Note: the PDK is modified. The flow below ran on ASAP7 with modified .lib files, in which the cells' delays, pin capacitances and power were randomly rescaled. The results are therefore not those of the original ASAP7. The other PDK files (.lef, .gds, wire RC) are unchanged.

## config.mk

```make
export PLATFORM = asap7
export DESIGN_NAME = spfifo_ctl
export DESIGN_NICKNAME = d
export VERILOG_FILES = /design/src/rtl/spfifo_ctl_pkg.sv /design/src/rtl/spfifo_obuf.sv /design/src/rtl/spfifo_ctl.sv
export SDC_FILE = /design/constraint.sdc
export NUM_CORES = 1
export LEC_CHECK = 0
export ABC_AREA = 0
export BUFFER_PORTS_ARGS = -buffer_cell BUFx4_ASAP7_75t_R
export CAP_MARGIN = 15
export CORE_AREA = 1.2 1.2 19.2 19.4
export CORNER = TC
export CTS_CLUSTER_SIZE = 16
export DETAILED_ROUTE_END_ITERATION = 8
export DIE_AREA = 0 0 20.4 20.6
export PLACE_DENSITY = 0.77
export SLEW_MARGIN = 15
export SYNTH_ARGS = -nofsm -noshare
export SYNTH_HDL_FRONTEND = slang
export SYNTH_HIERARCHICAL = 1
export SYNTH_MINIMUM_KEEP_SIZE = 0
export SYNTH_SLANG_ARGS = --single-unit
export TC_NLDM_LIB_FILES = /design/modified/asap7sc7p5t_AO_RVT_TT_nldm_211120.lib /design/modified/asap7sc7p5t_INVBUF_RVT_TT_nldm_220122.lib /design/modified/asap7sc7p5t_OA_RVT_TT_nldm_211120.lib /design/modified/asap7sc7p5t_SIMPLE_RVT_TT_nldm_211120.lib /design/modified/asap7sc7p5t_SEQ_RVT_TT_nldm_220123.lib
```

## constraint.sdc

```tcl
# times in ps, capacitances in fF
create_clock -name clk -period 380 [get_ports clk]
set_input_delay 19 -clock clk [delete_from_list [all_inputs] [get_ports clk]]
set_output_delay 19 -clock clk [all_outputs]
set_load 5 [all_outputs]
```

## src/rtl/spfifo_ctl_pkg.sv

```systemverilog
// Shared defaults for the single-port FIFO controller and the RAM wrapper it drives.
package spfifo_ctl_pkg;

  localparam int ADDRBIT_DEF = 11;
  localparam int DEPTH_DEF   = 1536;
  localparam int WIDTH_DEF   = 32;
  // Read latency of the wrapped single-port RAM macro, in clocks.
  localparam int RDLAT_DEF   = 3;

  localparam logic [1:0] OP_IDLE  = 2'd0;
  localparam logic [1:0] OP_WRITE = 2'd1;
  localparam logic [1:0] OP_READ  = 2'd2;

endpackage

```

## src/rtl/spfifo_obuf.sv

```systemverilog
// Small output queue that catches RAM read data; sized so every in-flight read has a slot.
module spfifo_obuf
  import spfifo_ctl_pkg::*;
#(
  parameter int WIDTH   = WIDTH_DEF,
  parameter int ENTRIES = RDLAT_DEF + 1
) (
  input  logic                             clk,
  input  logic                             rst_,
  input  logic                             push,
  input  logic [WIDTH-1:0]                 push_dat,
  input  logic                             pop,
  output logic [WIDTH-1:0]                 head,
  output logic                             full,
  output logic                             empty,
  output logic [$clog2(ENTRIES+1)-1:0]     free_cnt
);

  localparam int IW = (ENTRIES > 1) ? $clog2(ENTRIES) : 1;
  localparam int CW = $clog2(ENTRIES + 1);

  logic [WIDTH-1:0] mem [ENTRIES];
  logic [IW-1:0]    wr_idx;
  logic [IW-1:0]    rd_idx;
  logic [CW-1:0]    cnt;
  logic             do_push;
  logic             do_pop;

  assign do_pop   = pop && (cnt != '0);
  assign do_push  = push && ((cnt != CW'(ENTRIES)) || do_pop);
  assign full     = (cnt == CW'(ENTRIES));
  assign empty    = (cnt == '0);
  assign free_cnt = CW'(ENTRIES) - cnt;
  assign head     = empty ? '0 : mem[rd_idx];

  always_ff @(posedge clk) begin
    if (do_push) mem[wr_idx] <= push_dat;
  end

  always_ff @(posedge clk or negedge rst_) begin
    if (!rst_) begin
      wr_idx <= '0;
      rd_idx <= '0;
      cnt    <= '0;
    end else begin
      if (do_push) wr_idx <= (wr_idx == IW'(ENTRIES - 1)) ? '0 : wr_idx + IW'(1);
      if (do_pop)  rd_idx <= (rd_idx == IW'(ENTRIES - 1)) ? '0 : rd_idx + IW'(1);
      case ({do_push, do_pop})
        2'b10:   cnt <= cnt + CW'(1);
        2'b01:   cnt <= cnt - CW'(1);
        default: cnt <= cnt;
      endcase
    end
  end

endmodule

```

## src/rtl/spfifo_ctl.sv

```systemverilog
// FIFO controller around a single-port RAM: one holding register in, a credit-managed
// output buffer out, and a scheduler issuing at most one RAM write or read per clock.
module spfifo_ctl
  import spfifo_ctl_pkg::*;
#(
  parameter int ADDRBIT = ADDRBIT_DEF,
  parameter int DEPTH   = DEPTH_DEF,
  parameter int WIDTH   = WIDTH_DEF,
  parameter int RDLAT   = RDLAT_DEF
) (
  input  logic               clk,
  input  logic               rst_,
  input  logic               wr_vld,
  input  logic [WIDTH-1:0]   wr_dat,
  output logic               wr_rdy,
  output logic               rd_vld,
  output logic [WIDTH-1:0]   rd_dat,
  input  logic               rd_rdy,
  output logic [ADDRBIT-1:0] mem_a,
  output logic               mem_we,
  output logic [WIDTH-1:0]   mem_di,
  input  logic [WIDTH-1:0]   mem_do,
  output logic [ADDRBIT:0]   fill
);

  localparam int                 CW       = $clog2(RDLAT + 2);
  localparam logic [ADDRBIT:0]   RAM_MAX  = (ADDRBIT+1)'(DEPTH);
  localparam logic [ADDRBIT-1:0] PTR_LAST = ADDRBIT'(DEPTH - 1);

  logic               hold_vld;
  logic [WIDTH-1:0]   hold_dat;
  logic [ADDRBIT-1:0] wptr;
  logic [ADDRBIT-1:0] rptr;
  logic [ADDRBIT:0]   ram_cnt;
  logic [RDLAT-1:0]   pipe;
  logic               last_read;
  logic               init_done;
  logic [ADDRBIT:0]   fill_q;
  logic [CW-1:0]      obuf_free;
  logic [CW-1:0]      inflight;
  logic               obuf_full;
  logic               obuf_empty;
  logic               rd_ok;
  logic               wr_ok;
  logic [1:0]         op;
  logic               acc;
  logic               con;

  // Credit: a read may only be issued if the output buffer can still hold it once
  // every read already travelling through the RAM pipe has landed.
  always_comb begin
    inflight = '0;
    for (int i = 0; i < RDLAT; i++) inflight = inflight + CW'(pipe[i]);
  end

  assign rd_ok = (ram_cnt != '0) && !obuf_full && (obuf_free > inflight);
  assign wr_ok = hold_vld && (ram_cnt < RAM_MAX);

  // When both sides want the port they take turns, which keeps streaming at one word per two clocks.
  always_comb begin
    op = OP_IDLE;
    if (wr_ok && rd_ok) op = last_read ? OP_WRITE : OP_READ;
    else if (wr_ok)     op = OP_WRITE;
    else if (rd_ok)     op = OP_READ;
  end

  assign mem_we = (op == OP_WRITE);
  assign mem_a  = (op == OP_WRITE) ? wptr : ((op == OP_READ) ? rptr : '0);
  assign mem_di = (op == OP_WRITE) ? hold_dat : '0;
  assign wr_rdy = init_done && (!hold_vld || mem_we);
  assign rd_vld = !obuf_empty;
  assign acc    = wr_vld && wr_rdy;
  assign con    = rd_vld && rd_rdy;
  assign fill   = fill_q;

  always_ff @(posedge clk or negedge rst_) begin
    if (!rst_) begin
      hold_vld  <= 1'b0;
      hold_dat  <= '0;
      wptr      <= '0;
      rptr      <= '0;
      ram_cnt   <= '0;
      pipe      <= '0;
      last_read <= 1'b1;
      init_done <= 1'b0;
      fill_q    <= '0;
    end else begin
      init_done <= 1'b1;
      if (acc) begin
        hold_vld <= 1'b1;
        hold_dat <= wr_dat;
      end else if (mem_we) begin
        hold_vld <= 1'b0;
      end
      if (op == OP_WRITE) begin
        wptr    <= (wptr == PTR_LAST) ? '0 : wptr + ADDRBIT'(1);
        ram_cnt <= ram_cnt + (ADDRBIT+1)'(1);
      end else if (op == OP_READ) begin
        rptr    <= (rptr == PTR_LAST) ? '0 : rptr + ADDRBIT'(1);
        ram_cnt <= ram_cnt - (ADDRBIT+1)'(1);
      end
      if (op != OP_IDLE) last_read <= (op == OP_READ);
      pipe <= (pipe << 1) | RDLAT'(op == OP_READ);
      case ({acc, con})
        2'b10:   fill_q <= fill_q + (ADDRBIT+1)'(1);
        2'b01:   fill_q <= fill_q - (ADDRBIT+1)'(1);
        default: fill_q <= fill_q;
      endcase
    end
  end

  spfifo_obuf #(
    .WIDTH   (WIDTH),
    .ENTRIES (RDLAT + 1)
  ) u_obuf (
    .clk      (clk),
    .rst_     (rst_),
    .push     (pipe[RDLAT-1]),
    .push_dat (mem_do),
    .pop      (con),
    .head     (rd_dat),
    .full     (obuf_full),
    .empty    (obuf_empty),
    .free_cnt (obuf_free)
  );

endmodule
```

## asap7_excerpts/config.mk

```make
# Excerpt of asap7/config.mk
# A value set with ?= is a default, which the design's own settings replace.
export DONT_USE_CELLS          = *x1p*_ASAP7* *xp*_ASAP7*
export DONT_USE_CELLS          += SDF* ICG*
export PLACE_DENSITY ?= 0.60
export MIN_ROUTING_LAYER       ?= M2
export MIN_CLK_ROUTING_LAYER   ?= M4
export MAX_ROUTING_LAYER       ?= M7
```

## asap7_excerpts/tech.lef

```lef
# Excerpt of asap7/lef/asap7_tech_1x_201209.lef
LAYER M1
  TYPE ROUTING ;
  DIRECTION VERTICAL ;
  PITCH 0.036 ;
  WIDTH 0.018 ;
END M1
LAYER M2
  TYPE ROUTING ;
  DIRECTION HORIZONTAL ;
  WIDTH 0.018 ;
  PITCH 0.045 0.036 ;
END M2
LAYER M3
  TYPE ROUTING ;
  DIRECTION VERTICAL ;
  PITCH 0.036 ;
  WIDTH 0.018 ;
END M3
LAYER M4
  TYPE ROUTING ;
  DIRECTION HORIZONTAL ;
  PITCH 0.048 ;
  WIDTH 0.024 ;
END M4
LAYER M5
  TYPE ROUTING ;
  DIRECTION VERTICAL ;
  PITCH 0.048 ;
  WIDTH 0.024 ;
END M5
LAYER M6
  TYPE ROUTING ;
  DIRECTION HORIZONTAL ;
  PITCH 0.064 ;
  WIDTH 0.032 ;
END M6
LAYER M7
  TYPE ROUTING ;
  DIRECTION VERTICAL ;
  PITCH 0.064 ;
  WIDTH 0.032 ;
  TYPE ROUTING ;
  DIRECTION VERTICAL ;
END M7
# Excerpt of asap7/lef/asap7sc7p5t_28_R_1x_220121a.lef
SITE asap7sc7p5t
  CLASS CORE ;
  SIZE 0.054 BY 0.270 ;
END asap7sc7p5t
```

## asap7_excerpts/setRC.tcl

```tcl
# Excerpt of asap7/setRC.tcl
# Resistance in kohm and capacitance in fF, per um of wire. Final timing uses extracted values instead.
set_layer_rc -layer M2 -resistance 4.62311E-02 -capacitance 1.84542E-01
set_layer_rc -layer M3 -resistance 3.63251E-02 -capacitance 1.53955E-01
set_layer_rc -layer M4 -resistance 2.03083E-02 -capacitance 1.89434E-01
set_layer_rc -layer M5 -resistance 1.93005E-02 -capacitance 1.71593E-01
set_layer_rc -layer M6 -resistance 1.18619E-02 -capacitance 1.76146E-01
set_layer_rc -layer M7 -resistance 1.25311E-02 -capacitance 1.47030E-01
set_wire_rc -signal -resistance 3.23151E-02 -capacitance 1.73323E-01
set_wire_rc -clock -resistance 5.13971E-02 -capacitance 1.44549E-01
```

## asap7_excerpts/modified/cells.lib

```liberty
/* modified .lib (not the original values) */
/* An excerpt, not the whole library; the values are the modified ones that the flow read. Cells:
   for some kinds of gate, the type with the most total area after synthesis (run 1). Some cells of
   the worst setup path after layout (run 1) are included. Delay tables are given for some arcs of
   that path, cut to the rows and columns near its slews and loads. Of an arc's conditions, only
   those that set its delay on the path are kept. Further tables are examples, with their first few
   index points only. Units and nominal conditions, the same in each file, are given once. Other
   cells, attributes and tables are omitted. */
/* /design/modified/asap7sc7p5t_AO_RVT_TT_nldm_211120.lib (modified) */
library (asap7sc7p5t_AO_RVT_TT_nldm_211120) {
  delay_model : table_lookup;
  capacitive_load_unit (1,ff);
  leakage_power_unit : "1pW";
  time_unit : "1ps";
  voltage_unit : "1V";
  nom_voltage : 0.7;
  lu_table_template (delay_template_7x7_x1) {
    variable_1 : input_net_transition;
    variable_2 : total_output_net_capacitance;
  }
  cell (AO21x1_ASAP7_75t_R) {
    area : 0.08748;
    leakage_power () {
      value : 81.2931;
    }
    pin (Y) {
      direction : output;
      function : "(A1 * A2) + (B)";
    }
    pin (A1) {
      direction : input;
      capacitance : 0.567145;
    }
    pin (A2) {
      direction : input;
      capacitance : 0.58142;
    }
    pin (B) {
      direction : input;
      capacitance : 0.582152;
    }
  }
  cell (AOI21x1_ASAP7_75t_R) {
    area : 0.11664;
    pin (Y) {
      direction : output;
      function : "(!A1 * !B) + (!A2 * !B)";
      timing () {
        related_pin : "B";
        timing_sense : negative_unate;
        timing_type : combinational;
        when : "(A1 * !A2)";
        cell_fall (delay_template_7x7_x1) {
          index_1 ("5, 10, 20");
          index_2 ("1.44, 2.88");
          values ( \
            "5.18593, 7.4004", \
            "6.22859, 8.50303", \
            "8.1252, 10.5627" \
          );
        }
      }
    }
    pin (A1) {
      direction : input;
      capacitance : 1.13477;
    }
    pin (A2) {
      direction : input;
      capacitance : 0.982555;
    }
    pin (B) {
      direction : input;
      capacitance : 1.15706;
    }
  }
}
/* /design/modified/asap7sc7p5t_INVBUF_RVT_TT_nldm_220122.lib (modified) */
library (asap7sc7p5t_INVBUF_RVT_TT_nldm_211120) {
  lu_table_template (delay_template_7x7_x1) {
    variable_1 : input_net_transition;
    variable_2 : total_output_net_capacitance;
  }
  cell (BUFx2_ASAP7_75t_R) {
    area : 0.0729;
    leakage_power () {
      value : 118.691;
    }
    pin (Y) {
      direction : output;
      function : "A";
    }
    pin (A) {
      direction : input;
      capacitance : 0.630449;
    }
  }
  cell (BUFx6f_ASAP7_75t_R) {
    area : 0.1458;
    pin (Y) {
      direction : output;
      function : "A";
      timing () {
        related_pin : "A";
        timing_sense : positive_unate;
        timing_type : combinational;
        cell_fall (delay_template_7x7_x1) {
          index_1 ("20, 40");
          index_2 ("5.76, 11.52");
          values ( \
            "16.9048, 19.6176", \
            "21.3137, 24.1207" \
          );
        }
      }
    }
    pin (A) {
      direction : input;
      capacitance : 1.41939;
    }
  }
  cell (INVx1_ASAP7_75t_R) {
    area : 0.04374;
    leakage_power () {
      value : 37.8575;
    }
    pin (Y) {
      direction : output;
      function : "!A";
    }
    pin (A) {
      direction : input;
      capacitance : 0.502142;
    }
  }
  cell (INVx5_ASAP7_75t_R) {
    area : 0.10206;
    pin (Y) {
      direction : output;
      function : "!A";
      timing () {
        related_pin : "A";
        timing_sense : negative_unate;
        timing_type : combinational;
        cell_fall (delay_template_7x7_x1) {
          index_1 ("20, 40");
          index_2 ("2.88, 5.76, 11.52");
          values ( \
            "8.81909, 11.6667, 16.0647", \
            "11.4927, 15.4783, 21.5273" \
          );
        }
      }
    }
    pin (A) {
      direction : input;
      capacitance : 2.35507;
    }
  }
}
/* /design/modified/asap7sc7p5t_OA_RVT_TT_nldm_211120.lib (modified) */
library (asap7sc7p5t_OA_RVT_TT_nldm_211120) {
  lu_table_template (delay_template_7x7_x1) {
    variable_1 : input_net_transition;
    variable_2 : total_output_net_capacitance;
  }
  power_lut_template (power_template_7x7_x1) {
    variable_1 : input_transition_time;
    variable_2 : total_output_net_capacitance;
  }
  cell (OA211x2_ASAP7_75t_R) {
    area : 0.11664;
    pin (Y) {
      direction : output;
      function : "(A1 * B * C) + (A2 * B * C)";
      timing () {
        related_pin : "C";
        timing_sense : positive_unate;
        timing_type : combinational;
        when : "(A1 * !A2 * B)";
        cell_rise (delay_template_7x7_x1) {
          index_1 ("10, 20");
          index_2 ("1.44, 2.88");
          values ( \
            "17.5449, 20.1201", \
            "18.6982, 21.2678" \
          );
        }
      }
    }
    pin (A1) {
      direction : input;
      capacitance : 0.546663;
    }
    pin (A2) {
      direction : input;
      capacitance : 0.578937;
    }
    pin (B) {
      direction : input;
      capacitance : 0.441069;
    }
    pin (C) {
      direction : input;
      capacitance : 0.452988;
    }
  }
  cell (OA21x2_ASAP7_75t_R) {
    area : 0.10206;
    leakage_power () {
      value : 113.806;
    }
    pin (Y) {
      direction : output;
      function : "(A1 * B) + (A2 * B)";
      internal_power () {
        related_pin : "B";
        when : "(!A1 * A2)";
        rise_power (power_template_7x7_x1) {
          index_1 ("5, 10, 20");
          index_2 ("1.44, 2.88");
          values ( \
            "0.211107, 0.221309", \
            "0.206607, 0.216501", \
            "0.201521, 0.206101" \
          );
        }
      }
    }
    pin (A1) {
      direction : input;
      capacitance : 0.621246;
    }
    pin (A2) {
      direction : input;
      capacitance : 0.655078;
    }
    pin (B) {
      direction : input;
      capacitance : 0.641372;
    }
  }
}
/* /design/modified/asap7sc7p5t_SIMPLE_RVT_TT_nldm_211120.lib (modified) */
library (asap7sc7p5t_SIMPLE_RVT_TT_nldm_211120) {
  lu_table_template (delay_template_7x7_x1) {
    variable_1 : input_net_transition;
    variable_2 : total_output_net_capacitance;
  }
  power_lut_template (power_template_7x7_x1) {
    variable_1 : input_transition_time;
    variable_2 : total_output_net_capacitance;
  }
  cell (AND3x1_ASAP7_75t_R) {
    area : 0.08748;
    leakage_power () {
      value : 76.5776;
    }
    pin (Y) {
      direction : output;
      function : "(A * B * C)";
      timing () {
        related_pin : "A";
        timing_sense : positive_unate;
        timing_type : combinational;
        cell_rise (delay_template_7x7_x1) {
          index_1 ("5, 10");
          index_2 ("0.72, 1.44");
          values ( \
            "17.9606, 21.0622", \
            "19.0232, 22.1635" \
          );
        }
      }
    }
    pin (A) {
      direction : input;
      capacitance : 0.684116;
    }
    pin (B) {
      direction : input;
      capacitance : 0.641497;
    }
    pin (C) {
      direction : input;
      capacitance : 0.640656;
    }
  }
  cell (FAx1_ASAP7_75t_R) {
    area : 0.20412;
    leakage_power () {
      value : 129.435;
    }
    pin (CON) {
      direction : output;
      function : "(!A * !B) + (!A * !CI) + (!B * !CI)";
      timing () {
        related_pin : "A";
        timing_sense : negative_unate;
        timing_type : combinational;
        when : "(B * !CI)";
        cell_rise (delay_template_7x7_x1) {
          index_1 ("10, 20");
          index_2 ("1.44, 2.88, 5.76");
          values ( \
            "17.153, 24.3996, 38.866", \
            "19.0018, 26.2772, 40.7574" \
          );
        }
      }
    }
    pin (SN) {
      direction : output;
      function : "(A * B * !CI) + (A * !B * CI) + (!A * B * CI) + (!A * !B * !CI)";
    }
    pin (A) {
      direction : input;
      capacitance : 1.46157;
    }
    pin (B) {
      direction : input;
      capacitance : 1.59737;
    }
    pin (CI) {
      direction : input;
      capacitance : 1.19557;
    }
  }
  cell (NAND2x1_ASAP7_75t_R) {
    area : 0.08748;
    leakage_power () {
      value : 80.2872;
    }
    pin (Y) {
      direction : output;
      function : "(!A) + (!B)";
      internal_power () {
        related_pin : "B";
        rise_power (power_template_7x7_x1) {
          index_1 ("5, 10, 20");
          index_2 ("0.72, 1.44");
          values ( \
            "0.149299, 0.155238", \
            "0.143426, 0.148079", \
            "0.137615, 0.141156" \
          );
        }
      }
    }
    pin (A) {
      direction : input;
      capacitance : 0.891165;
    }
    pin (B) {
      direction : input;
      capacitance : 0.891298;
    }
  }
  cell (NAND2x2_ASAP7_75t_R) {
    area : 0.1458;
    pin (Y) {
      direction : output;
      function : "(!A) + (!B)";
      timing () {
        related_pin : "B";
        timing_sense : negative_unate;
        timing_type : combinational;
        cell_rise (delay_template_7x7_x1) {
          index_1 ("5, 10, 20");
          index_2 ("1.44, 2.88, 5.76");
          values ( \
            "8.13054, 11.0556, 16.7023", \
            "9.78025, 12.6784, 18.2613", \
            "12.7783, 16.0733, 21.6613" \
          );
        }
      }
    }
    pin (A) {
      direction : input;
      capacitance : 1.72985;
    }
    pin (B) {
      direction : input;
      capacitance : 1.83557;
    }
  }
  cell (NOR2x1_ASAP7_75t_R) {
    area : 0.08748;
    leakage_power () {
      value : 50.8789;
    }
    pin (Y) {
      direction : output;
      function : "(!A * !B)";
      timing () {
        related_pin : "A";
        timing_sense : negative_unate;
        timing_type : combinational;
        cell_rise (delay_template_7x7_x1) {
          index_1 ("5, 10");
          index_2 ("0.72, 1.44, 2.88");
          values ( \
            "6.17244, 8.03836, 11.7142", \
            "7.17242, 9.05307, 12.7481" \
          );
        }
      }
    }
    pin (A) {
      direction : input;
      capacitance : 0.941278;
    }
    pin (B) {
      direction : input;
      capacitance : 0.956149;
    }
  }
  cell (OR3x1_ASAP7_75t_R) {
    area : 0.08748;
    leakage_power () {
      value : 98.7865;
    }
    pin (Y) {
      direction : output;
      function : "(A) + (B) + (C)";
    }
    pin (A) {
      direction : input;
      capacitance : 0.485037;
    }
    pin (B) {
      direction : input;
      capacitance : 0.453511;
    }
    pin (C) {
      direction : input;
      capacitance : 0.453745;
    }
  }
  cell (OR4x1_ASAP7_75t_R) {
    area : 0.10206;
    pin (Y) {
      direction : output;
      function : "(A) + (B) + (C) + (D)";
      timing () {
        related_pin : "A";
        timing_sense : positive_unate;
        timing_type : combinational;
        cell_fall (delay_template_7x7_x1) {
          index_1 ("10, 20");
          index_2 ("0.72, 1.44, 2.88");
          values ( \
            "20.503, 23.0669, 27.2316", \
            "21.971, 24.5406, 28.6888" \
          );
        }
      }
    }
    pin (A) {
      direction : input;
      capacitance : 0.488864;
    }
    pin (B) {
      direction : input;
      capacitance : 0.452521;
    }
    pin (C) {
      direction : input;
      capacitance : 0.449177;
    }
    pin (D) {
      direction : input;
      capacitance : 0.46513;
    }
  }
  cell (TIEHIx1_ASAP7_75t_R) {
    area : 0.04374;
    leakage_power () {
      value : 0.727771;
    }
    pin (H) {
      direction : output;
      function : "1";
    }
  }
  cell (XNOR2x2_ASAP7_75t_R) {
    area : 0.16038;
    leakage_power () {
      value : 186.864;
    }
    pin (Y) {
      direction : output;
      function : "(A * B) + (!A * !B)";
    }
    pin (A) {
      direction : input;
      capacitance : 1.14773;
    }
    pin (B) {
      direction : input;
      capacitance : 1.10961;
    }
  }
  cell (XOR2x2_ASAP7_75t_R) {
    area : 0.16038;
    pin (Y) {
      direction : output;
      function : "(A * !B) + (!A * B)";
      timing () {
        related_pin : "A";
        timing_sense : negative_unate;
        timing_type : combinational;
        when : "B";
        cell_rise (delay_template_7x7_x1) {
          index_1 ("5, 10, 20, 40");
          index_2 ("1.44, 2.88");
          values ( \
            "30.5581, 34.1792", \
            "32.1082, 35.7229", \
            "35.2014, 38.7775", \
            "40.1237, 43.7355" \
          );
        }
      }
    }
    pin (A) {
      direction : input;
      capacitance : 1.08659;
    }
    pin (B) {
      direction : input;
      capacitance : 1.147;
    }
  }
}
/* /design/modified/asap7sc7p5t_SEQ_RVT_TT_nldm_220123.lib (modified) */
library (asap7sc7p5t_SEQ_RVT_TT_nldm_220123) {
  lu_table_template (delay_template_7x7) {
    variable_1 : input_net_transition;
    variable_2 : total_output_net_capacitance;
  }
  power_lut_template (passive_power_template_7x1) {
    variable_1 : input_transition_time;
  }
  cell (DFFASRHQNx1_ASAP7_75t_R) {
    area : 0.37908;
    pin (QN) {
      direction : output;
      function : "IQN";
      timing () {
        related_pin : "CLK";
        timing_sense : non_unate;
        timing_type : rising_edge;
        cell_fall (delay_template_7x7) {
          index_1 ("10, 20");
          index_2 ("0.72, 1.44, 2.88, 5.76");
          values ( \
            "51.3264, 56.865, 65.4981, 78.2558", \
            "54.5159, 60.0561, 68.6909, 81.4508" \
          );
        }
      }
    }
    pin (CLK) {
      direction : input;
      capacitance : 0.444383;
    }
    pin (D) {
      direction : input;
      capacitance : 0.539212;
    }
    pin (RESETN) {
      direction : input;
      capacitance : 0.710198;
    }
    pin (SETN) {
      direction : input;
      capacitance : 1.03627;
    }
    ff (IQN,IQNN) {
      clear : "!SETN";
      clocked_on : "CLK";
      next_state : "!D";
      preset : "!RESETN";
    }
  }
  cell (DFFHQNx1_ASAP7_75t_R) {
    area : 0.2916;
    leakage_power () {
      value : 195.276;
    }
    pin (QN) {
      direction : output;
      function : "IQN";
    }
    pin (CLK) {
      direction : input;
      capacitance : 0.455747;
      internal_power () {
        when : "(!D * !QN)";
        fall_power (passive_power_template_7x1) {
          index_1 ("5, 10");
          values ( \
            "0.70582, 0.701598" \
          );
        }
      }
    }
    pin (D) {
      direction : input;
      capacitance : 0.536469;
    }
    ff (IQN,IQNN) {
      clocked_on : "CLK";
      next_state : "!D";
    }
  }
}
```

# results with the modified .lib
[Use of the excerpt's cells after synthesis (run 1)]
Instances and area
  DFFHQNx1: number 128, area 37.325 µm²
  DFFASRHQNx1: number 91, area 34.496 µm²
  OA21x2: number 104, area 10.614 µm²
  NAND2x1: number 115, area 10.060 µm²
  NOR2x1: number 109, area 9.535 µm²
  OA211x2: number 71, area 8.281 µm²
  AO21x1: number 84, area 7.348 µm²
  INVx1: number 109, area 4.768 µm²
  AND3x1: number 53, area 4.636 µm²
  OR3x1: number 51, area 4.461 µm²
  BUFx2: number 56, area 4.082 µm²
  XNOR2x2: number 24, area 3.849 µm²
  XOR2x2: number 12, area 1.925 µm²
  BUFx6f: number 9, area 1.312 µm²
  OR4x1: number 10, area 1.021 µm²
  AOI21x1: number 8, area 0.933 µm²
  FAx1: number 3, area 0.612 µm²
  NAND2x2: number 4, area 0.583 µm²
  TIEHIx1: number 2, area 0.087 µm²
  types not in the excerpt (25): number 144, area 16.694 µm²
  all cells: number 1187, area 162.625 µm²

[Slew, load and delay along the final worst setup path (run 1)]
With extracted wires. A load is pins plus wire; the timer also models wire resistance, so a delay can differ from the table's value at that load.
Launch
  path kind: flip-flop to flip-flop
  clock arrival at the launching flip-flop: 68.0 ps
Arcs
  DFFASRHQNx1: arc CLK to QN, edges rise to fall, input wire delay 0.0 ps, slew at the input 11.0 ps, load capacitance 1.53 fF, arc delay 57.7 ps
  BUFx6f: arc A to Y, edges fall to fall, input wire delay 0.1 ps, slew at the input 26.9 ps, load capacitance 6.85 fF, arc delay 18.5 ps
  XOR2x2: arc A to Y, edges fall to rise, input wire delay 1.3 ps, slew at the input 10.7 ps, load capacitance 2.03 fF, arc delay 33.7 ps
  OA211x2: arc C to Y, edges rise to rise, input wire delay 0.2 ps, slew at the input 14.9 ps, load capacitance 1.28 fF, arc delay 17.8 ps
  AOI21x1: arc B to Y, edges rise to fall, input wire delay 0.1 ps, slew at the input 8.6 ps, load capacitance 1.77 fF, arc delay 6.4 ps
  AO221x2: arc B1 to Y, edges fall to fall, input wire delay 0.2 ps, slew at the input 10.2 ps, load capacitance 2.92 fF, arc delay 23.6 ps
  NAND2x2: arc B to Y, edges fall to rise, input wire delay 0.5 ps, slew at the input 12.5 ps, load capacitance 3.08 fF, arc delay 13.8 ps
  INVx5: arc A to Y, edges rise to fall, input wire delay 0.2 ps, slew at the input 21.6 ps, load capacitance 2.36 fF, arc delay 8.4 ps
  FAx1: arc CI to CON, edges fall to rise, input wire delay 0.2 ps, slew at the input 8.5 ps, load capacitance 1.17 fF, arc delay 14.9 ps
  INVx2: arc A to Y, edges rise to fall, input wire delay 0.1 ps, slew at the input 28.5 ps, load capacitance 3.47 fF, arc delay 15.5 ps
  FAx1: arc A to CON, edges fall to rise, input wire delay 0.4 ps, slew at the input 18.3 ps, load capacitance 1.84 fF, arc delay 20.7 ps
  INVx2: arc A to Y, edges rise to fall, input wire delay 0.0 ps, slew at the input 32.9 ps, load capacitance 2.22 fF, arc delay 13.4 ps
  OR4x1: arc B to Y, edges fall to fall, input wire delay 0.2 ps, slew at the input 15.2 ps, load capacitance 1.17 fF, arc delay 24.6 ps
  AO31x2: arc A3 to Y, edges fall to fall, input wire delay 0.1 ps, slew at the input 10.9 ps, load capacitance 4.28 fF, arc delay 16.6 ps
  OR4x1: arc A to Y, edges fall to fall, input wire delay 0.4 ps, slew at the input 12.4 ps, load capacitance 0.69 fF, arc delay 20.7 ps
  AO21x1: arc A1 to Y, edges fall to fall, input wire delay 0.1 ps, slew at the input 9.2 ps, load capacitance 1.31 fF, arc delay 14.2 ps
  XOR2x2: arc A to Y, edges fall to rise, input wire delay 0.2 ps, slew at the input 8.5 ps, load capacitance 0.66 fF, arc delay 29.7 ps
At the end point
  arrival: 422.6 ps
  required time: 431.5 ps
  slack: 8.9 ps

# results with the modified .lib
==> flow_metrics.py, run 1 <==
metrics = {
    "synthesis": {
        "ys_types": 44,
        "yosys.area.top_type": "DFFHQNx1",
        "syn_avg_cell_area_sq_um": 0.137,
        "synth_cells": 1187,
        "yosys_warnings": 33,
        "synthesis.area_sq_um": 163,
        "synth_area_leaders": "DFFHQNx1, DFFASRHQNx1, OA21x2, NAND2x1, NOR2x1",
        "ys_seq_area_frac": 0.442,
        "synth_top_area_share": 0.230,
        "ys_ff_latch": 219,
    },
    "power_and_ir_drop": {
        "peakVddDrop_v": 0.0101,
        "p_per_area_nw_per_um2": 28300,
        "p_leak_nw": 136,
    },
    "clocking": {
        "clock_latency_ps": 69,
        "cts.sinks": 219,
        "cts_htree_levels": 1,
        "cts_buffers": 24,
        "cts_root_buf": "BUFx4",
        "cts_tree": "done",
        "cts_buffer_depth": 3,
        "path_clk_slew_ps": 12,
    },
    "die": {
        "die_h_um": 20.6,
        "dieArea_sq_um": 420,
        "io_pins": 158,
        "core_sq_um": 319,
        "initial_utilization": 0.509,
        "fp-row-count": 66,
        "die_x_um": 20.4,
    },
    "placed_design": {
        "dp_slack_ps": -6.34,
        "placed_cell_area_sq_um": 183,
        "port_buffers": 157,
        "placed_cells": 1516,
        "place_congestion": 0.541,
        "post-dp-hpwl_um": 2060,
    },
    "detailed_routing": {
        "postRouteAntennaNets": 0,
        "drt_iter0_markers": 323,
        "route.m4.wl_um": 327,
        "vias_per_cell": 6.77,
        "drt_first_pass_iters": 4,
        "routed_wl_um": 3510,
        "m2_length_um": 1220,
        "drc_errors": 0,
        "wl_per_cell_um": 1.91,
        "wl_m3_um": 1830,
        "highest_layer": "M5",
        "num_vias": 12429,
    },
    "worst_setup_path": {
        "regToRegEndpoint": "ram_cnt[9]$_DFFE_PN0P_",
        "path_class": "register to register",
        "critPathArrivalTime_ps": 423,
        "slowest_stage": "DFFASRHQNx1",
        "cp_max_fo": 8,
        "reg2reg_depth": 16,
        "critical_path_required_ps": 432,
        "cp_cell_sequence": "BUFx6f > XOR2x2 > OA211x2 > AOI21x1 > AO221x2 > NAND2x2 > INVx5 > FAx1 > INVx2 > FAx1 > INVx2 > OR4x1 > AO31x2 > OR4x1 > AO21x1 > XOR2x2",
        "startpoint_type": "register",
        "slowest_delay_ps": 58,
        "startpoint": "u_obuf/cnt[0]$_DFFE_PN0P_",
        "reg2reg_slack_ps": 9,
        "reg2reg_from": "u_obuf/cnt[0]$_DFFE_PN0P_",
        "cp-end-kind": "register",
    },
    "layout": {
        "layout-drive-gt1-share": 0.466,
        "nNetsFinal": 1756,
        "fin_area_sq_um": 208,
        "area_delta_synth_final_pct": 28.2,
        "final_cells": 1835,
        "antennaDiodeCount": 0,
    },
    "status": {
        "status": "completed",
    },
    "sta": {
        "maxSlewHeadroom": 0.283,
        "drv_slew": 0,
        "max_freq_mhz": 2690,
        "fin_crit_ps": 371,
        "setup_viol": 0,
        "fin_ws_ps": 8.86,
        "hold_viol_final": 0,
        "min_period_over_period": 0.977,
        "tightestPinTransition_ps": 229,
        "clock-skew-final_ps": 5.22,
    },
    "hold_path": {
        "hold_start": "wr_dat[18]",
        "min_path_type": "input pin to register",
        "holdPathStages": 5,
        "min_to": "hold_dat[18]$_DFFE_PN0P_",
    },
    "global_route": {
        "grt_max_degree": 91,
        "grt_use_total": 0.0980,
        "grt_pass1_wl_um": 5580,
        "overflow": 0,
        "grt_pass1_vias": 11719,
    },
    "job": {
        "maxCapViolCount": 0,
    },
}
[Yosys cell counts (all sizes together)]
library cell  count
BUF              84
OA21            104
AO211             2
NAND2           119
DFFHQN          128
OA211            71
DFFASRHQN        91
AND2             16
AO31              4
AO221             2
AND3             54
AND4             19
AND5              4
MAJ               1
OAI21            18
OR3              51
OA31              1
XOR2             12
AOI21             8
NOR2            109
OR5               2
AO21            116
OA22              1
INV             112
XNOR2            29
NAND3             2
FA                3
OR2               9
TIEHI             2
OR4              10
AO32              3
[placed cells by master (no fill, tap or decap), types with 71 or more instances in the layout]
cell type and instances:
DFFASRHQNx1 91, AO21x1 84, DFFHQNx1 128, BUFx2 265, OA211x2 71, NAND2x1 114
OA21x2 104, NOR2x1 109, TIEHIx1 92, BUFx4 161, INVx1 115
[metal layers]
metal  global-route usage  vias up
M5                 0.0244        0
M2                  0.216     6665
M3                  0.212      739
M4                 0.0211      150
M7                      0        -
M6                      0        0
M1                      -     4875
[worst max path at each step]
stage	end	slack, ps
2_1_floorplan	ram_cnt[9]$_DFFE_PN0P_	-19
3_3_place_gp	ram_cnt[9]$_DFFE_PN0P_	1
3_5_place_dp	ram_cnt[9]$_DFFE_PN0P_	-6
4_1_cts	ram_cnt[9]$_DFFE_PN0P_	2
5_1_grt	ram_cnt[9]$_DFFE_PN0P_	-0.08
6_report	ram_cnt[9]$_DFFE_PN0P_	9
[registers in the layout (all words and copies together) (netlist names), 3 cells and up]
register,cells
hold_dat,32
ram_cnt,12
u_obuf/cnt,3
fill,12
rptr,11
wptr,11
pipe,3
u_obuf/mem,128
[area by class of cell]
type                       instances  area (sq um)
tie                               92          4.02
clock buffer                      28          4.59
clock inverter                    16         0.846
tap                              132          3.85
timing repair buffer             466          39.8
multi-input combinational        770          78.5
sequential                       219          71.8
inverter                         112          5.07
fill                            1478           111
[critical path, delay by kind of cell, from the launching register on]
family,cells,cell delay [ps]
AOI/OAI and AO/OA,5,79
xor gates and xnor gates,2,63
adders and majority gates,2,36
buffers and inverters,4,56
DFF,1,58
and+or+nand+nor,3,59
[kinds of logic (layout without fill, tap and decap cells)]
group,count (synthesis),count (layout),share of synthesized area
AO/OA/AOI/OAI,330,330,0.215
XOR/XNOR,41,41,0.0409
adder cells (fa/ha/maj),4,4,0.00457
buffers and inverters,196,622,0.0758
flip-flops,219,219,0.442
other,2,92,0.000538
AND/OR/NAND/NOR,395,395,0.222
[report_power, final]
| part | internal, mW | total, mW | switching [mW] |
|---|---|---|---|
| logic | 1.90 | 3.55 | 1.65 |
| registers | 1.55 | 1.79 | 0.238 |
| clock network | 0.330 | 0.566 | 0.235 |
| total | 3.78 | 5.90 | 2.12 |
[through the flow]
step / utilization / setup TNS (ps) / hold slack, ps / total power [mW]
2_1_floorplan: - / -30.8 / -6.33 / 4.41
3_3_place_gp: 0.572 / 0 / 37.0 / 5.02
3_5_place_dp: 0.572 / -6.34 / 37.1 / 5.04
4_1_cts: 0.650 / 0 / 0.333 / 5.84
5_1_grt: 0.653 / -0.0774 / 0.973 / 6.08
6_report: 0.653 / 0 / 5.53 / 5.90
[what timing repair did]
action / 4_1_cts / 5_1_grt
hold buffers: 265 / 1
setup endpoints to repair: 2 / 42
hold endpoints to repair: 252 / 1
pin swaps: 1 / 3
setup buffers: 1 / 8
gates cloned: 0 / 0
No activity file was read; power rests on OpenSTA's default activity.
==> inputs of run 2 (changes only) <==
CORE_AREA = 1.2 1.2 26.6 14.2   (was 1.2 1.2 19.2 19.4)
DIE_AREA = 0 0 27.8 15.4   (was 0 0 20.4 20.6)
# results with the modified .lib
==> flow_metrics.py, run 2 (synthesized netlist as in run 1, its figures left out) <==
metrics = {
    "power_and_ir_drop": {
        "p_per_area_nw_per_um2": 29000,
        "peakVddDrop_v": 0.00838,
        "power_mw": 5.90,
        "p_leak_nw": 133,
    },
    "clocking": {
        "path_clk_slew_ps": 11,
        "cts_buffers": 17,
        "cts_htree_levels": 1,
        "cts_buffer_depth": 3,
        "clock_latency_ps": 61,
        "cts_root_buf": "BUFx8",
        "cts_tree": "done",
        "cts.sinks": 219,
    },
    "detailed_routing": {
        "postRouteAntennaNets": 0,
        "routed_wl_um": 3680,
        "drt_first_pass_iters": 4,
        "drt_iter0_markers": 283,
        "vias_per_cell": 7.13,
        "num_vias": 12403,
        "drc_errors": 0,
        "wl_per_cell_um": 2.11,
    },
    "layout": {
        "fillCellCount": 1605,
        "area_delta_synth_final_pct": 25.1,
        "largest_register": "u_obuf/mem",
        "mostFrequentLayoutCells": "BUFx2, BUFx4, DFFHQNx1",
        "final_common_cell": "BUFx2",
        "largestRegisters": "u_obuf/mem (128), hold_dat (32)",
        "nNetsFinal": 1688,
        "fin_area_sq_um": 203,
        "antennaDiodeCount": 0,
        "layout-drive-gt1-share": 0.441,
        "largest_reg_flops": 128,
    },
    "placed_design": {
        "dp_slack_ps": -5.92,
        "post-dp-hpwl_um": 2310,
        "placed_cell_area_sq_um": 182,
        "port_buffers": 157,
        "place_congestion": 0.584,
    },
    "global_route": {
        "grt_pass1_vias": 11341,
        "grt_use_total": 0.101,
        "grt_max_degree": 66,
        "overflow": 0,
        "grt_pass1_wl_um": 5780,
    },
    "worst_setup_path": {
        "cp-end-kind": "register",
        "slowest_stage": "DFFASRHQNx1",
        "cp_max_fo": 4,
        "critical_path_required_ps": 423,
        "slowest_delay_ps": 68,
        "critPathArrivalTime_ps": 415,
        "startpoint_type": "register",
        "cp_cell_sequence": "XOR2x2 > OA211x2 > AOI21x1 > AO221x2 > NAND2x2 > INVx5 > FAx1 > INVx2 > FAx1 > INVx2 > OR4x1 > AO31x2 > OR4x1 > AO21x1 > XOR2x2",
        "path_class": "register to register",
    },
    "job": {
        "maxCapViolCount": 0,
    },
    "hold_path": {
        "min_path_type": "input pin to register",
    },
    "die": {
        "initial_utilization": 0.506,
        "die_h_um": 15.4,
        "core_sq_um": 321,
        "io_pins": 158,
        "dieArea_sq_um": 428,
        "die_x_um": 27.8,
        "fp-row-count": 47,
    },
    "sta": {
        "setup_viol": 0,
        "timing.hold.ws_ps": 2.46,
        "fin_ws_ps": 7.61,
        "drv_slew": 0,
        "rsz0062_at_grt": "yes",
        "tns_ps": 0,
        "tightestPinTransition_ps": 184,
        "max_freq_mhz": 2690,
        "fin_crit_ps": 372,
        "clock-skew-final_ps": 6.53,
        "maxSlewHeadroom": 0.426,
        "hold_viol_final": 0,
        "min_period_over_period": 0.980,
    },
    "status": {
        "status": "completed",
    },
}
run 2: power by group:
group	internal (mW)	switching [mW]	total, mW	leakage (nW)
sequential	1.55	0.249	1.80	38.2
combinational	1.83	1.63	3.46	87.9
clock	0.392	0.247	0.639	7.06
run 2: critical path: cells and delay by family (launching register included):
family	cells	cell delay, ps
adder cells (fa/ha/maj)	2	41
XOR/XNOR	2	74
buffers and inverters	3	37
AO/OA/AOI/OAI	5	77
flip-flops	1	68
AND/OR/NAND/NOR	3	58
run 2: cell type report:
type                            instances  area [sq um]  share of cell area
Clock buffer                           17          5.02              0.0247
Multi-Input combinational cell        770          78.5               0.386
Clock inverter                          7         0.365             0.00179
Inverter                              112          5.04              0.0248
Sequential cell                       219          71.8               0.353
Timing Repair Buffer                  405          35.2               0.173
Tie cell                               92          4.02              0.0198
Tap cell                              118          3.44              0.0169
run 2: per-layer routing:
layer	part of all wire	wire length [um]	up-vias	track usage
M1	-	-	4723	-
M7	0	0	-	0
M5	0.040	148	0	0.0223
M4	0.097	357	175	0.0238
M3	0.47	1750	782	0.196
M2	0.39	1430	6723	0.252
M6	0	0	0	0
run 2: repair_timing:
item | CTS | global route
gates resized for setup | 1 | 0
endpoints found under the hold margin | 251 | 5
setup endpoints to repair | 2 | 2
pin swaps | 0 | 8
setup buffers | 1 | 6
hold buffers | 199 | 5
run 2: final timing paths:
kind	from	endpoint	slack, ps	cells past startpoint
setup / recovery	u_obuf/cnt[1]$_DFFE_PN0P_	ram_cnt[9]$_DFFE_PN0P_	8	15
hold / removal	mem_do[2]	u_obuf/mem[0][2]$_DFFE_PP_	2	4
setup reg to reg	u_obuf/cnt[1]$_DFFE_PN0P_	ram_cnt[9]$_DFFE_PN0P_	8	15
hold reg to reg	rptr[10]$_DFFE_PN0P_	rptr[10]$_DFFE_PN0P_	50	1
max in group asynchronous	rst_	pipe[1]$_DFF_PN0_	290	6
min in group asynchronous	rst_	rptr[3]$_DFFE_PN0P_	10	5
run 2: per-stage QoR:
| stage | util | cells |
|---|---|---|
| 3_5_place_dp | 0.568 | 1505 |
| 4_1_cts | 0.630 | 1729 |
| 6_report | 0.633 | 1740 |
| 5_1_grt | 0.633 | 1740 |
| 2_1_floorplan | - | 1277 |
| 3_3_place_gp | 0.568 | 1505 |
==> inputs of run 3 (changes only) <==
PLACE_DENSITY = 0.74   (was 0.77)
clock period = 399 ps   (was 380 ps; I/O delays follow)
# results with the modified .lib
==> flow_metrics.py, run 3 (synthesized netlist as in run 1, its figures left out) <==
metrics = {
    "status": {
        "status": "completed",
    },
    "detailed_routing": {
        "wl_per_cell_um": 2.09,
        "num_vias": 12280,
        "vias_per_cell": 7.14,
        "drt_iter0_markers": 236,
        "drc_errors": 0,
        "drt_first_pass_iters": 4,
        "postRouteAntennaNets": 0,
        "routed_wl_um": 3590,
    },
    "power_and_ir_drop": {
        "comb_power_share": 0.582,
        "power_switching_mw": 2.01,
        "p_leak_nw": 131,
        "p_seq_frac": 0.307,
        "p_clk_frac": 0.111,
        "p_per_area_nw_per_um2": 27500,
        "peakVddDrop_v": 0.00942,
        "power_mw": 5.54,
        "sw_frac_of_total": 0.363,
        "p_int_mw": 3.53,
    },
    "placed_design": {
        "place_congestion": 0.577,
        "post-dp-hpwl_um": 2240,
        "port_buffers": 157,
        "placed_cell_area_sq_um": 182,
        "placed_cells": 1500,
    },
    "sta": {
        "tightestPinTransition_ps": 188,
        "min_period_over_period": 0.960,
        "clock-skew-final_ps": 6.31,
        "tns_ps": 0,
        "setup_viol": 0,
        "hold_viol_final": 0,
        "drv_slew": 0,
        "maxSlewHeadroom": 0.413,
        "rsz0062_at_grt": "no",
        "fin_crit_ps": 383,
        "max_freq_mhz": 2610,
    },
    "clocking": {
        "path_clk_slew_ps": 11,
        "cts_buffers": 17,
        "cts.sinks": 219,
        "cts_buffer_depth": 3,
        "post_cts_resized": 0,
        "cts_root_buf": "BUFx8",
        "cts_htree_levels": 1,
        "clock_latency_ps": 62,
        "cts_tree": "done",
    },
    "global_route": {
        "grt_use_total": 0.0991,
        "overflow": 0,
        "grt_pass1_vias": 11154,
        "grt_pass1_wl_um": 5660,
        "grt_max_degree": 130,
    },
    "layout": {
        "mostFrequentLayoutCells": "BUFx2, BUFx4, DFFHQNx1",
        "layout-drive-gt1-share": 0.431,
        "antennaDiodeCount": 0,
        "final_cells": 1719,
        "final_util": 0.626,
        "area_delta_synth_final_pct": 23.8,
        "largest_register": "u_obuf/mem",
        "nNetsFinal": 1666,
        "largest_reg_flops": 128,
        "final_common_cell": "BUFx2",
        "fillCellCount": 1696,
        "fin_area_sq_um": 201,
        "largestRegisters": "u_obuf/mem (128), hold_dat (32)",
    },
    "worst_setup_path": {
        "cp_top_family": "compound AO/OA/AOI/OAI gates",
        "cp_max_fo": 5,
        "critPathArrivalTime_ps": 425,
        "cp-end-kind": "register",
        "slowest_delay_ps": 67,
        "startpoint_type": "register",
        "cp_num_buf_inv": 3,
        "critical_path_required_ps": 441,
        "cp_cell_sequence": "XOR2x2 > OA211x2 > AOI21x1 > AO221x2 > NAND2x2 > INVx5 > FAx1 > INVx2 > FAx1 > INVx1 > OR4x1 > AO31x2 > OR4x1 > AO21x1 > XOR2x2",
        "path_class": "register to register",
        "slowest_stage": "DFFASRHQNx1",
    },
    "die": {
        "core_sq_um": 321,
        "die_h_um": 15.4,
        "io_pins": 158,
        "dieArea_sq_um": 428,
        "initial_utilization": 0.506,
        "fp-row-count": 47,
        "die_x_um": 27.8,
    },
    "hold_path": {
        "min_path_type": "input pin to register",
    },
    "job": {
        "maxCapViolCount": 0,
    },
}
-- run 3: cell type report --
type,count,area [sq um],share of cell area
Tap cell,118,3.44,0.0171
Clock inverter,8,0.408,0.00203
Multi-Input combinational cell,770,78.4,0.389
Tie cell,92,4.02,0.0200
Sequential cell,219,71.8,0.357
Clock buffer,17,5.02,0.0249
Inverter,112,5.02,0.0249
Timing Repair Buffer,383,33.2,0.165
-- run 3: through the flow --
step,worst slack [ps],hold slack (ps)
2_1_floorplan,0.423,-5.38
3_3_place_gp,13.1,38.0
3_5_place_dp,9.98,38.0
4_1_cts,8.42,0.152
5_1_grt,6.89,0.0825
6_report,16.0,2.61
-- run 3: path summary, 6_finish.rpt --
check	start	endpoint	slack (ps)	cells after the start
max in group asynchronous	rst_	last_read$_DFFE_PN1P_	314	4
setup / recovery	u_obuf/cnt[1]$_DFFE_PN0P_	ram_cnt[9]$_DFFE_PN0P_	16	15
min in group asynchronous	rst_	ram_cnt[9]$_DFFE_PN0P_	7	4
hold reg to reg	rptr[10]$_DFFE_PN0P_	rptr[10]$_DFFE_PN0P_	50	1
setup reg to reg	u_obuf/cnt[1]$_DFFE_PN0P_	ram_cnt[9]$_DFFE_PN0P_	16	15
hold / removal	mem_do[8]	u_obuf/mem[3][8]$_DFFE_PP_	3	4
-- run 3: power by group through the flow --
stage | combinational (mW) | clock, mW | sequential [mW]
after floorplan | 2.50 | 0 | 1.70
after global placement | 3.06 | 0 | 1.72
after detailed placement | 3.08 | 0 | 1.72
after CTS | 3.22 | 0.617 | 1.71
after global routing | 3.35 | 0.636 | 1.72
final | 3.23 | 0.613 | 1.70
-- run 3: what timing repair did --
action                                 4_1_cts  5_1_grt
setup buffers                                0        1
endpoints found under the hold margin      246        8
hold buffers                               188        5
setup endpoints to repair                    0        1
-- run 3: tightest hold or removal path, delay by kind of cell --
family                 cells  cell delay, ps
AOI/OAI and AO/OA          1              10
buffers and inverters      2              29
and+or+nand+nor            1              17
-- run 3: layer usage --
metal / track usage / up-vias / routed length, um
M1: - / 4680 / -
M2: 0.253 / 6692 / 1450
M3: 0.187 / 734 / 1650
M4: 0.0220 / 170 / 341
M5: 0.0229 / 2 / 144
M6: 0 / 2 / 0
M7: 0 / - / 0
